<file path="src/rtl/axis_image_dma_scheduler.sv">
// Issues one DMA read command per image iteration on stream 1 (and stream 2 for maxpool layers),
// advancing addresses once the tlast of every active stream has been observed.
module axis_image_dma_scheduler #(
    parameter int unsigned ADDR_WIDTH = 32,
    parameter int unsigned BTT_WIDTH  = 23,
    parameter int unsigned BITS_ITER  = 16
) (
    input  logic                  aclk,
    input  logic                  aresetn,
    input  logic                  cfg_valid,
    output logic                  cfg_ready,
    input  logic [ADDR_WIDTH-1:0] cfg_base_1,
    input  logic [ADDR_WIDTH-1:0] cfg_base_2,
    input  logic [ADDR_WIDTH-1:0] cfg_stride,
    input  logic [BTT_WIDTH-1:0]  cfg_btt,
    input  logic [BITS_ITER-1:0]  cfg_iterations_1,
    input  logic                  cfg_is_max,
    output logic                  cmd_1_valid,
    input  logic                  cmd_1_ready,
    output logic [ADDR_WIDTH-1:0] cmd_1_addr,
    output logic [BTT_WIDTH-1:0]  cmd_1_btt,
    output logic                  cmd_2_valid,
    input  logic                  cmd_2_ready,
    output logic [ADDR_WIDTH-1:0] cmd_2_addr,
    output logic [BTT_WIDTH-1:0]  cmd_2_btt,
    input  logic                  mon_1_tvalid,
    input  logic                  mon_1_tready,
    input  logic                  mon_1_tlast,
    input  logic                  mon_2_tvalid,
    input  logic                  mon_2_tready,
    input  logic                  mon_2_tlast,
    output logic                  busy,
    output logic                  done,
    output logic [BITS_ITER-1:0]  iter
);

    typedef enum logic [1:0] {IDLE, ISSUE, WAIT, DONE} state_t;

    state_t                  state;
    logic [ADDR_WIDTH-1:0]   stride;
    logic [BITS_ITER-1:0]    iterations_1;
    logic                    is_max;
    logic                    issued_1, issued_2;
    logic                    last_1, last_2;

    logic hs_1, hs_2, tl_1, tl_2, seen_1, seen_2, issue_complete, iter_complete;

    // Handshake and completion decode; stream-2 tlast only counts for maxpool layers
    assign hs_1           = cmd_1_valid && cmd_1_ready;
    assign hs_2           = cmd_2_valid && cmd_2_ready;
    assign tl_1           = mon_1_tvalid && mon_1_tready && mon_1_tlast;
    assign tl_2           = mon_2_tvalid && mon_2_tready && mon_2_tlast && is_max;
    assign seen_1         = last_1 || tl_1;
    assign seen_2         = last_2 || tl_2;
    assign issue_complete = (issued_1 || hs_1) && (issued_2 || hs_2 || !is_max);
    assign iter_complete  = seen_1 && (seen_2 || !is_max);

    assign cfg_ready = (state == IDLE);

    always_ff @(posedge aclk or negedge aresetn) begin
        if (!aresetn) begin
            state        <= IDLE;
            stride       <= '0;
            iterations_1 <= '0;
            is_max       <= 1'b0;
            issued_1     <= 1'b0;
            issued_2     <= 1'b0;
            last_1       <= 1'b0;
            last_2       <= 1'b0;
            cmd_1_valid  <= 1'b0;
            cmd_2_valid  <= 1'b0;
            cmd_1_addr   <= '0;
            cmd_2_addr   <= '0;
            cmd_1_btt    <= '0;
            cmd_2_btt    <= '0;
            busy         <= 1'b0;
            done         <= 1'b0;
            iter         <= '0;
        end else begin
            case (state)
                IDLE: begin
                    if (cfg_valid) begin
                        stride       <= cfg_stride;
                        iterations_1 <= cfg_iterations_1;
                        is_max       <= cfg_is_max;
                        cmd_1_addr   <= cfg_base_1;
                        cmd_2_addr   <= cfg_base_2;
                        cmd_1_btt    <= cfg_btt;
                        cmd_2_btt    <= cfg_btt;
                        iter         <= '0;
                        issued_1     <= 1'b0;
                        issued_2     <= 1'b0;
                        last_1       <= 1'b0;
                        last_2       <= 1'b0;
                        cmd_1_valid  <= 1'b1;
                        cmd_2_valid  <= cfg_is_max;
                        busy         <= 1'b1;
                        state        <= ISSUE;
                    end
                end
                ISSUE: begin
                    if (hs_1) begin
                        issued_1    <= 1'b1;
                        cmd_1_valid <= 1'b0;
                    end
                    if (hs_2) begin
                        issued_2    <= 1'b1;
                        cmd_2_valid <= 1'b0;
                    end
                    last_1 <= seen_1;
                    last_2 <= seen_2;
                    if (issue_complete) state <= WAIT;
                end
                WAIT: begin
                    if (iter_complete) begin
                        issued_1 <= 1'b0;
                        issued_2 <= 1'b0;
                        last_1   <= 1'b0;
                        last_2   <= 1'b0;
                        if (iter == iterations_1) begin
                            done  <= 1'b1;
                            state <= DONE;
                        end else begin
                            iter        <= iter + BITS_ITER'(1);
                            cmd_1_addr  <= cmd_1_addr + stride;
                            cmd_2_addr  <= cmd_2_addr + stride;
                            cmd_1_valid <= 1'b1;
                            cmd_2_valid <= is_max;
                            state       <= ISSUE;
                        end
                    end else begin
                        last_1 <= seen_1;
                        last_2 <= seen_2;
                    end
                end
                DONE: begin
                    done  <= 1'b0;
                    busy  <= 1'b0;
                    state <= IDLE;
                end
                default: state <= IDLE;
            endcase
        end
    end

endmodule

</file>
<file path="config.mk">
export PLATFORM = ihp-sg13g2
export DESIGN_NAME = axis_image_dma_scheduler
export DESIGN_NICKNAME = d
export VERILOG_FILES = /design/src/rtl/axis_image_dma_scheduler.sv
export SDC_FILE = /design/constraint.sdc
export NUM_CORES = 1
export LEC_CHECK = 0
export ABC_AREA = 0
export BUFFER_PORTS_ARGS = -buffer_cell sg13g2_buf_2
export CAP_MARGIN = 20
export CORE_ASPECT_RATIO = 1.4
export CORE_MARGIN = 25
export CORE_UTILIZATION = 55
export CTS_CLUSTER_SIZE = 4
export DETAILED_ROUTE_END_ITERATION = 6
export MAX_ROUTING_LAYER = Metal4
export PLACE_DENSITY = 0.9
export SYNTH_ARGS = -nofsm -noshare
export SYNTH_HDL_FRONTEND = slang
export SYNTH_SLANG_ARGS = --single-unit
export TNS_END_PERCENT = 5
</file>
<file path="constraint.sdc">
create_clock -name aclk -period 2.9 [get_ports aclk]
set_input_delay 0.58 -clock aclk [delete_from_list [all_inputs] [get_ports aclk]]
set_output_delay 0.58 -clock aclk [all_outputs]
set_load 0.02 [all_outputs]
</file>
After elaboration in Yosys (flattened, before gate mapping)

Index checks and enable logic that the tools add are counted.

Add/subtract/negate cells: 3
Reductions and logical operators: 31
Multiplexer cells: 41
Eq/ne operators: 11

Operator list:

| cell                    | number |
|---|---|
| $mux W32                | 6 |
| $pmux W32 S2            | 2 |
| $add A32 B32 Y32        | 2 |
| $mux W16                | 3 |
| $pmux W16 S2            | 1 |
| $pmux W1 S3             | 6 |
| $add A16 B1 Y16 const B | 1 |
| $eq A16 B16 Y1          | 1 |
| $mux W1                 | 16 |
| $ne A2 B2 Y1 const B    | 7 |
| $reduce_and A4 Y1       | 3 |
| $reduce_and A5 Y1       | 2 |
| $logic_and A1 B1 Y1     | 9 |
| $mux W2                 | 4 |
| $pmux W2 S4             | 1 |
| $logic_or A1 B1 Y1      | 6 |
| $reduce_and A2 Y1       | 3 |
| $reduce_and A3 Y1       | 2 |
| $reduce_bool A2 Y1      | 3 |
| $eq A2 B2 Y1 const B    | 2 |
| $pmux W1 S2             | 2 |
| $reduce_bool A3 Y1      | 1 |
| $eq A2 B1 Y1 const B    | 1 |
| $logic_not A2 Y1        | 1 |
| $logic_not A1 Y1        | 1 |

Register bits: 162
Output and inout port bits: 131
Word-level logic and storage cells: 102

Longest topological paths before layout

Gate-level depths: netlist of the first run.

Word-level depth: 8
Depth in mapped cells: 18
Depth with buffers taken out: 15

Least setup slack after synthesis of the first run

Ideal clock, no wire load.

Kind: input to register
Start: input mon_2_tvalid
End: register iter[15]
Path slack: 351 ps
Cell stages on the path: 16
Arrival time: 2,426 ps
Cell sequence: nand3_1 -> nand3b_1 -> and2_1 -> a21oi_2 -> nor3_2 -> nand4_1 -> nor2_1 -> and2_1 -> buf_1 -> nand4_1 -> nor2_1 -> nand3_1 -> nor2_1 -> nand4_1 -> xor2_1 -> nor2_1

Longest elaborated chain between the ends: 8

RTL lines:

| item                              | RTL line | RTL |
|---|---|---|
| start, declared                   | 29       | `input logic mon_2_tvalid,` |
| $logic_and A1 B1 Y1 (3 in series) | 52       | `assign tl_2 = mon_2_tvalid && mon_2_tready && mon_2_tlast && is_max;` |
| $logic_or A1 B1 Y1                | 54       | `assign seen_2 = last_2 \|\| tl_2;` |
| $logic_or A1 B1 Y1                | 56       | `assign iter_complete = seen_1 && (seen_2 \|\| !is_max);` |
| $logic_and A1 B1 Y1               | 56       |  |
| $ne A2 B2 Y1 (no line)            | --       |  |
| $reduce_and A4 Y1 (no line)       | --       |  |
| end signal, assigned              | 124      | `iter <= iter + BITS_ITER'(1);` |
| end, declared                     | 34       | `output logic [BITS_ITER-1:0] iter` |

Every way passes these cells.
A chain may end at the register's enable or synchronous reset.

Worst setup path after layout of the first run

Start: register stride[2]
End: register cmd_1_addr[30]

Longest elaborated chain between the ends: 4

RTL lines:

| item                   | RTL line | RTL |
|---|---|---|
| start, declared        | 40       | `logic [ADDR_WIDTH-1:0] stride;` |
| start signal, assigned | 83       | `stride <= cfg_stride;` |
| $add A32 B32 Y32       | 125      | `cmd_1_addr <= cmd_1_addr + stride;` |
| $mux W32               | 120      | `if (iter == iterations_1) begin` |
| $mux W32               | 115      | `if (iter_complete) begin` |
| $pmux W32 S2           | 80       | `case (state)` |
| end signal, assigned   | 86       | `cmd_1_addr <= cfg_base_1;` |
| end signal, assigned   | 125      |  |
| end, declared          | 20       | `output logic [ADDR_WIDTH-1:0] cmd_1_addr,` |

Every way passes these cells. The select of a mux whose other input is x is not followed.

==> results.py, run 1 <==
metrics = {
    "global_routing": {
        "grt_usage_pct": 15.0,
        "grt_start_max_net_pins": 17,
        "grt_pass1_wl_mm": 69.3,
        "grt_pass1_vias": 9725,
        "grt_overflow": 0,
        "antenna_found_initial": 0,
    },
    "setup_path": {
        "r2r_cells": 18,
        "crit_path_end_kind": "flop",
        "cp.arrival_ps": 2990,
        "crit_fanout": 7,
        "crit_path_start_kind": "flop",
        "critPathRequiredTime_ps": 3140,
        "r2r_setup_slack_ps": 140,
        "r2r_end": "cmd_1_addr[30]",
        "reg2reg_from": "stride[2]",
        "crit_type": "flop to flop",
    },
    "power_and_ir_drop": {
        "ir_worst_vdd_uv": 16100,
        "total_power_w": 0.0139,
        "leakage_nw": 860,
        "power.density_nw_per_um2": 617,
    },
    "place": {
        "io_buffers": 277,
        "place_ws_ps": 68.7,
        "gp_congestion": 0.753,
        "hpwl_mm": 36.3,
    },
    "route": {
        "metal3_wirelength_mm": 19.9,
        "routedLengthmetal2_mm": 23.8,
        "first_iter_violations": 877,
        "routed_wl_mm": 46.2,
        "vias": 10000,
        "ant_nets": 0,
        "wl_per_cell_um": 30.2,
        "viasPerCell": 6.56,
        "metal4_length_mm": 2.55,
        "drcViolationCount": 0,
        "first_pass_iters": 5,
    },
    "logic_synthesis": {
        "ys_seq_area_share_pct": 42.6,
        "synth_area_leader_cell": "dfrbpq_1",
        "syn_inst": 1212,
        "avgSynthCellArea_um2": 15.4,
        "synth_area_leaders": "dfrbpq_1, mux2_1, o21ai_1",
        "syn_nets": 1359,
        "ys_top_cells_by_count": "dfrbpq_1, o21ai_1, buf_1",
        "synth_top_cell_area_share_pct": 42.6,
        "synth_area_um2": 18600,
        "synth_top_flop_cell": "dfrbpq_1",
        "yosysWarnings": 1,
        "synthMostInstantiatedCell": "dfrbpq_1",
        "synth_cell_type_count": 34,
        "ys_ff_latch": 162,
    },
    "final_layout": {
        "nets": 1678,
        "area_growth_pct": 20.6,
        "num_antenna_cells": 0,
        "drive_gt1_share_pct": 22.3,
        "postLayoutCoreUtil_pct": 67.3,
    },
    "clocking": {
        "clock-sinks": 162,
        "cts_root_buf": "buf_8",
        "clkSlewWorstSetupHoldPaths_ps": 30,
        "clock_latency_ps": 380,
        "cts_tree": "done",
        "hold_buffers": 0,
        "htree_levels": 5,
        "cts_buffers": 49,
        "clockBufferDepth": 3,
    },
    "sta": {
        "finalSetupTns_ps": 0,
        "rsz0062_at_grt": "true",
        "worst_pin_slew_ps": 304,
        "setup_viol_count_final": 0,
        "slew_headroom_pct": 87.9,
        "finClkSkew_ps": 13.5,
        "fin_crit_sh_pct": 95.1,
        "layout_min_cycle_time_ps": 2760,
        "setup_slack_ps": 142,
        "holdWs_ps": 291,
        "max_freq_mhz": 363,
        "drv_fanout": 1,
        "hold_viol": 0,
        "drv_slew": 0,
    },
    "outcome": {
        "violations": "fanout limit",
        "status": "finished with violations",
    },
    "min_path": {
        "hp-start": "done",
        "hold_end": "done",
        "hold_class": "flop to flop",
        "hold_path_depth": 2,
    },
    "die": {
        "die_h_um": 268,
        "die_w_um": 206,
        "core_um2": 33400,
        "nWellTaps": 0,
        "start_util_pct": 55.8,
        "row_count": 57,
        "die_area_um2": 55100,
        "pin_count": 278,
    },
    "job": {
        "drv_cap": 0,
    },
}
critical path: stages, from the launching register on:
cell	delay, ps
dfrbpq_1	230
buf_1	160
nor2_1	100
a221oi_1	60
buf_2	110
nor3_1	200
nor4_2	110
o21ai_1	240
a22oi_1	170
nor4_2	190
a221oi_1	100
nor3_2	140
o21ai_1	90
a221oi_1	170
buf_2	120
a21oi_2	70
xor2_1	100
mux2_1	180
o21ai_1	70
cells by family (layout without fill, tap and decap cells):
family / after synthesis / in the layout / synth area share, %
compound gates: 307 / 307 / 16.6
simple gates: 398 / 398 / 18.5
xor+xnor: 100 / 100 / 7.79
flops: 162 / 162 / 42.6
mux: 75 / 75 / 7.41
buf+inv: 170 / 489 / 7.13
through the flow:
step | instance area [µm²] | cells
2_1_floorplan | 18600 | 1212
3_3_place_gp | 20900 | 1470
3_5_place_dp | 20900 | 1470
4_1_cts | 22400 | 1521
5_1_grt | 22500 | 1531
6_report | 22500 | 1531
state kept, by name (all words and copies together) (netlist names):
name          flops
cmd_2_btt        23
state             2
cmd_1_valid       1
last_1            1
stride           32
issued_1          1
busy              1
is_max            1
done              1
cmd_2_addr       32
iter             16
last_2            1
cmd_1_addr       32
iterations_1     16
cmd_2_valid       1
issued_2          1
routing by layer:
metal | vias up | share of wire, % | track usage, %
Metal4 | 0 | 5.5 | 0.378
Metal2 | 4660 | 51 | 27.9
Metal1 | 4963 | - | -
Metal5 | - | 0 | -
Metal3 | 416 | 43 | 16.3
layout make-up:
| class | instances | area (µm²) |
|---|---|---|
| flip-flops and latches | 162 | 7940 |
| clock inverters | 2 | 10.9 |
| repair buffers | 408 | 3480 |
| multi-input cells | 880 | 9390 |
| fillers | 1526 | 10900 |
| inverters | 30 | 165 |
| clock buffers | 49 | 1500 |
what timing repair did:
action | 4_1_cts | 5_1_grt
resized for setup | 0 | 1
setup buffers | 0 | 10
setup endpoints to repair | 0 | 7
layout by cell type (no fill, tap or decap), types with 2 or more instances in the layout:
master,Yosys,routed
a22oi_1,72,72
xor2_1,39,39
nor3_1,67,67
or2_1,16,16
nor2_1,85,85
a21oi_2,3,3
a21o_1,20,20
inv_1,29,31
a21oi_1,75,75
nor2b_1,10,10
or3_1,4,4
nand3_1,34,34
and3_1,4,4
a221oi_1,16,16
buf_16,0,16
dfrbpq_1,162,162
buf_8,3,33
nand2b_1,21,21
mux2_1,74,74
buf_1,109,124
nand3b_1,3,3
nor4_1,4,3
nor3_2,2,2
o21ai_1,121,121
or4_1,7,7
xnor2_1,61,61
and4_1,5,5
nand4_1,8,8
and2_1,33,33
nand2_1,93,93
nor4_2,2,3
buf_2,19,283
how the worst max path moves through the flow:
stage                       startpoint        endpoint  slack (ps)  cells after the start
after floorplan           mon_2_tvalid        iter[15]         350                     16
after global placement       stride[8]  cmd_1_addr[30]         170                     15
after detailed placement     stride[8]  cmd_2_addr[31]          70                     15
after CTS                    stride[8]  cmd_2_addr[30]          50                     15
after global routing         stride[2]  cmd_1_addr[30]        -120                     18
final                        stride[2]  cmd_1_addr[30]         140                     18
power breakdown:
group,internal [W],switching [W],total [W]
Clock,0.00164,0.000765,0.00240
Sequential,0.00447,0.000803,0.00527
Combinational,0.00264,0.00356,0.00621
Total,0.00875,0.00513,0.0139
(Power assumes the default switching activity.)
==> inputs of run 2 (changes only) <==
Settings changed: CORE_UTILIZATION 55 to 60, PLACE_DENSITY 0.9 to 0.95.
Clock period 2.9 ns to 3.2 ns, I/O delays scaled along.
==> results.py, run 2 (synthesis gave the netlist of run 1 again) <==
metrics = {
    "clocking": {
        "cts_tree": "done",
        "cts_resized": 0,
        "cts_root_buf": "buf_8",
        "clkSlewWorstSetupHoldPaths_ps": 30,
        "cts_buffers": 49,
        "post-cts-setup-buffers": 0,
        "clock-sinks": 162,
        "htree_levels": 5,
        "clockBufferDepth": 3,
        "hold_buffers": 0,
        "clock_latency_ps": 370,
    },
    "sta": {
        "drv_slew": 0,
        "setup_viol_count_final": 0,
        "finalSetupTns_ps": 0,
        "max_freq_mhz": 340,
        "fin_crit_sh_pct": 92.0,
        "layout_min_cycle_time_ps": 2940,
        "finClkSkew_ps": 11.8,
        "rsz0062_at_grt": "false",
        "drv_fanout": 1,
        "slew_headroom_pct": 85.5,
        "hold_viol": 0,
        "worst_pin_slew_ps": 362,
    },
    "final_layout": {
        "area_growth_pct": 19.9,
        "fill_cells": 1227,
        "instances_no_fill": 1515,
        "num_antenna_cells": 0,
        "reg_top3": "cmd_1_addr (32), cmd_2_addr (32), stride (32)",
        "layout_common_cells": "buf_2, dfrbpq_1, o21ai_1",
        "drive_gt1_share_pct": 22.2,
        "postLayoutCoreUtil_pct": 73.8,
        "final_area_um2": 22300,
        "final_common_cell": "buf_2",
        "nets": 1662,
    },
    "global_routing": {
        "grt_pass1_vias": 9804,
        "antenna_found_initial": 0,
        "grt_pass1_wl_mm": 72.4,
        "grt_overflow": 0,
        "grt_start_max_net_pins": 17,
        "grt_usage_pct": 17.0,
    },
    "power_and_ir_drop": {
        "power.density_nw_per_um2": 564,
        "comb_power_share_pct": 44.5,
        "p_seq_share_pct": 38.2,
        "power_frac_clock_pct": 17.3,
        "leakage_nw": 687,
        "sw_frac_of_total_pct": 37.5,
        "p_sw_w": 0.00473,
        "ir_worst_vdd_uv": 11500,
        "p_int_w": 0.00787,
        "total_power_w": 0.0126,
    },
    "setup_path": {
        "crit_type": "flop to flop",
        "cp.arrival_ps": 3190,
        "crit_path_end_kind": "flop",
        "critPathRequiredTime_ps": 3450,
        "crit_path_start_kind": "flop",
        "crit_fanout": 7,
    },
    "die": {
        "nWellTaps": 0,
        "row_count": 54,
        "die_w_um": 199,
        "die_h_um": 259,
        "core_um2": 30300,
        "start_util_pct": 61.6,
        "pin_count": 278,
        "die_area_um2": 51500,
    },
    "route": {
        "drcViolationCount": 0,
        "first_pass_iters": 5,
        "vias": 10400,
        "first_iter_violations": 937,
        "ant_nets": 0,
        "wl_per_cell_um": 31.9,
        "viasPerCell": 6.83,
        "routed_wl_mm": 48.3,
    },
    "place": {
        "gp_congestion": 0.779,
        "placedCellCount": 1464,
        "placed_cell_area_um2": 20800,
        "hpwl_mm": 37.1,
        "io_buffers": 277,
    },
    "job": {
        "drv_cap": 0,
    },
    "min_path": {
        "hold_class": "flop to flop",
    },
    "outcome": {
        "violations": "fanout limit",
        "status": "finished with violations",
    },
}
run 2: layout make-up:
cell class	count	area (µm²)	area share (%)
multi-input cells	880	9380	42.0
flip-flops and latches	162	7940	35.5
repair buffers	392	3350	15.0
clock buffers	49	1500	6.73
inverters	30	165	0.739
clock inverters	2	10.9	0.0487
run 2: power groups by stage:
stage          combinational, W  sequential [W]  clock [W]
2_1_floorplan           0.00406         0.00468          0
5_1_grt                 0.00609         0.00492    0.00227
3_3_place_gp            0.00523         0.00474          0
4_1_cts                 0.00555         0.00480    0.00218
3_5_place_dp            0.00544         0.00480          0
6_report                0.00561         0.00482    0.00217
run 2: metrics by stage:
| stage | hold WS, ps | setup slack (ps) |
|---|---|---|
| floorplan | 262 | 591 |
| global placement | 276 | 446 |
| detailed placement | 276 | 280 |
| CTS | 292 | 300 |
| global route | 308 | 61.2 |
| finish | 297 | 256 |
run 2: worst max-delay path, cell delays in order (launching register included):
cell and delay, ps:
dfrbpq_1 240, buf_1 150, a22oi_1 90, nand2b_1 70, o21ai_1 230, or4_1 200
nand3_1 170, a221oi_1 270, nor3_1 150, a221oi_1 140, or4_1 230, a22oi_1 100
nor4_1 240, a21oi_1 170, xnor2_1 140, or4_1 170, nand3_1 40
run 2: path summary, 6_finish.rpt:
check                      startpoint              to  slack, ps  depth (start not counted)
max reg2reg                 stride[2]  cmd_2_addr[30]        260                         16
min reg2reg                      done            done        300                          2
min                              done            done        300                          2
max                         stride[2]  cmd_2_addr[30]        260                         16
min in group asynchronous     aresetn   cmd_2_btt[15]        530                          1
max in group asynchronous     aresetn   cmd_2_addr[7]       1870                          4
run 2: routing by layer:
layer   GRT usage, %  wire (µm)  vias up
Metal2          32.6      24500     4858
Metal1             -          -     4948
Metal4         0.390       3160        0
Metal3          17.8      20700      549
Metal5             -          0        -
==> inputs of run 3 (changes only) <==
Settings changed: PLACE_DENSITY 0.95 to 0.89.
==> results.py, run 3 (synthesis gave the netlist of run 1 again) <==
metrics = {
    "sta": {
        "slew_headroom_pct": 86.8,
        "holdWs_ps": 287,
        "hold_viol": 0,
        "drv_slew": 0,
        "fin_crit_sh_pct": 91.2,
        "setup_viol_count_final": 0,
        "finClkSkew_ps": 8.52,
        "drv_fanout": 1,
        "rsz0062_at_grt": "false",
        "finalSetupTns_ps": 0,
        "max_freq_mhz": 342,
        "layout_min_cycle_time_ps": 2920,
        "worst_pin_slew_ps": 331,
    },
    "place": {
        "hpwl_mm": 36.3,
        "gp_congestion": 0.778,
        "io_buffers": 277,
    },
    "route": {
        "metal3_wirelength_mm": 21.1,
        "first_pass_iters": 5,
        "vias": 10100,
        "drcViolationCount": 0,
        "ant_nets": 0,
        "wl_per_cell_um": 31.1,
        "routed_wl_mm": 47.3,
        "first_iter_violations": 887,
        "routedLengthmetal2_mm": 23.6,
        "metal4_length_mm": 2.53,
        "viasPerCell": 6.64,
    },
    "global_routing": {
        "grt_usage_pct": 16.8,
        "grt_pass1_vias": 9733,
        "grt_start_max_net_pins": 17,
        "grt_pass1_wl_mm": 71.2,
        "antenna_found_initial": 0,
        "grt_overflow": 0,
    },
    "die": {
        "core_um2": 30300,
        "die_area_um2": 51500,
        "die_w_um": 199,
        "nWellTaps": 0,
        "row_count": 54,
        "start_util_pct": 61.6,
        "die_h_um": 259,
        "pin_count": 278,
    },
    "clocking": {
        "clock-sinks": 162,
        "clock_latency_ps": 370,
        "cts_root_buf": "buf_8",
        "clkSlewWorstSetupHoldPaths_ps": 30,
        "cts_tree": "done",
        "cts_buffers": 49,
        "htree_levels": 5,
        "hold_buffers": 0,
        "cts_resized": 0,
        "clockBufferDepth": 3,
        "post-cts-setup-buffers": 0,
    },
    "job": {
        "drv_cap": 0,
    },
    "final_layout": {
        "num_antenna_cells": 0,
        "reg_top3": "cmd_1_addr (32), cmd_2_addr (32), stride (32)",
        "area_growth_pct": 20.0,
        "nets": 1665,
        "layout_common_cells": "buf_2, dfrbpq_1, o21ai_1",
        "final_common_cell": "buf_2",
        "drive_gt1_share_pct": 22.1,
    },
    "power_and_ir_drop": {
        "comb_power_share_pct": 44.2,
        "p_sw_w": 0.00468,
        "power_frac_clock_pct": 17.5,
        "ir_worst_vdd_uv": 5850,
        "power.density_nw_per_um2": 561,
        "p_seq_share_pct": 38.3,
        "p_int_w": 0.00788,
        "sw_frac_of_total_pct": 37.3,
        "leakage_nw": 666,
    },
    "setup_path": {
        "crit_path_end_kind": "flop",
        "crit_chain": "buf_1 -> a22oi_1 -> nand2b_1 -> o21ai_1 -> or4_1 -> nand3_1 -> a221oi_1 -> nor3_1 -> a221oi_1 -> or4_1 -> a22oi_1 -> nor4_2 -> a21oi_1 -> o21ai_1 -> a21o_1 -> nand3_1",
        "path_delay_family": "compound AO/OA/AOI/OAI gates",
        "crit_type": "flop to flop",
        "critPathRequiredTime_ps": 3440,
        "cp.arrival_ps": 3160,
        "crit_path_start_kind": "flop",
        "crit_fanout": 7,
        "cpMaxStageDelayCell": "a221oi_1",
        "critPathBufInv": 1,
        "slowest_delay_ps": 270,
    },
    "outcome": {
        "violations": "fanout limit",
        "status": "finished with violations",
    },
    "min_path": {
        "hold_class": "flop to flop",
    },
}
-- run 3: layout make-up --
cell class | count | area, µm²
fill | 1295 | 7900
multi-input combinational | 880 | 9390
sequential | 162 | 7940
clock buffer | 49 | 1500
inverter | 30 | 165
clock inverter | 2 | 10.9
timing repair buffer | 395 | 3370
-- run 3: power by group through the flow --
| stage | Combinational, W | Clock [W] | Sequential (W) |
|---|---|---|---|
| after global placement | 0.00525 | 0 | 0.00475 |
| after CTS | 0.00550 | 0.00220 | 0.00480 |
| after floorplan | 0.00406 | 0 | 0.00468 |
| final | 0.00555 | 0.00220 | 0.00481 |
| after detailed placement | 0.00541 | 0 | 0.00480 |
| after global routing | 0.00609 | 0.00230 | 0.00491 |
-- run 3: final timing paths --
path                       depth (start not counted)  startpoint             end  slack, ps
setup / recovery                                  16   stride[2]  cmd_2_addr[31]        280
hold / removal                                     2    issued_2        issued_2        290
setup reg to reg                                  16   stride[2]  cmd_2_addr[31]        280
hold reg to reg                                    2    issued_2        issued_2        290
max in group asynchronous                          4     aresetn   cmd_2_addr[9]       1800
min in group asynchronous                          1     aresetn    cmd_2_btt[8]        520
-- run 3: tightest hold or removal path: stages (launching register included) --
cell,delay [ps]
dfrbpq_1,180
a21oi_1,40
nor2_1,30
-- run 3: through the flow --
stage          area (µm²)  total power [W]  util (%)  setup slack [ps]  instances
2_1_floorplan       18600          0.00874         -               591       1212
3_3_place_gp        20800           0.0100      68.9               400       1467
3_5_place_dp        20800           0.0102      68.9               271       1467
4_1_cts             22400           0.0125      73.9               233       1518
5_1_grt             22400           0.0133      73.9              15.1       1518
6_report            22400           0.0126      73.9               280       1518
-- run 3: metal layers --
metal / up-vias / GRT usage, % / part of all wire, %
Metal1: 4944 / - / -
Metal4: 0 / 0.477 / 5.4
Metal2: 4679 / 30.6 / 50
Metal3: 457 / 18.6 / 45
Metal5: - / - / 0
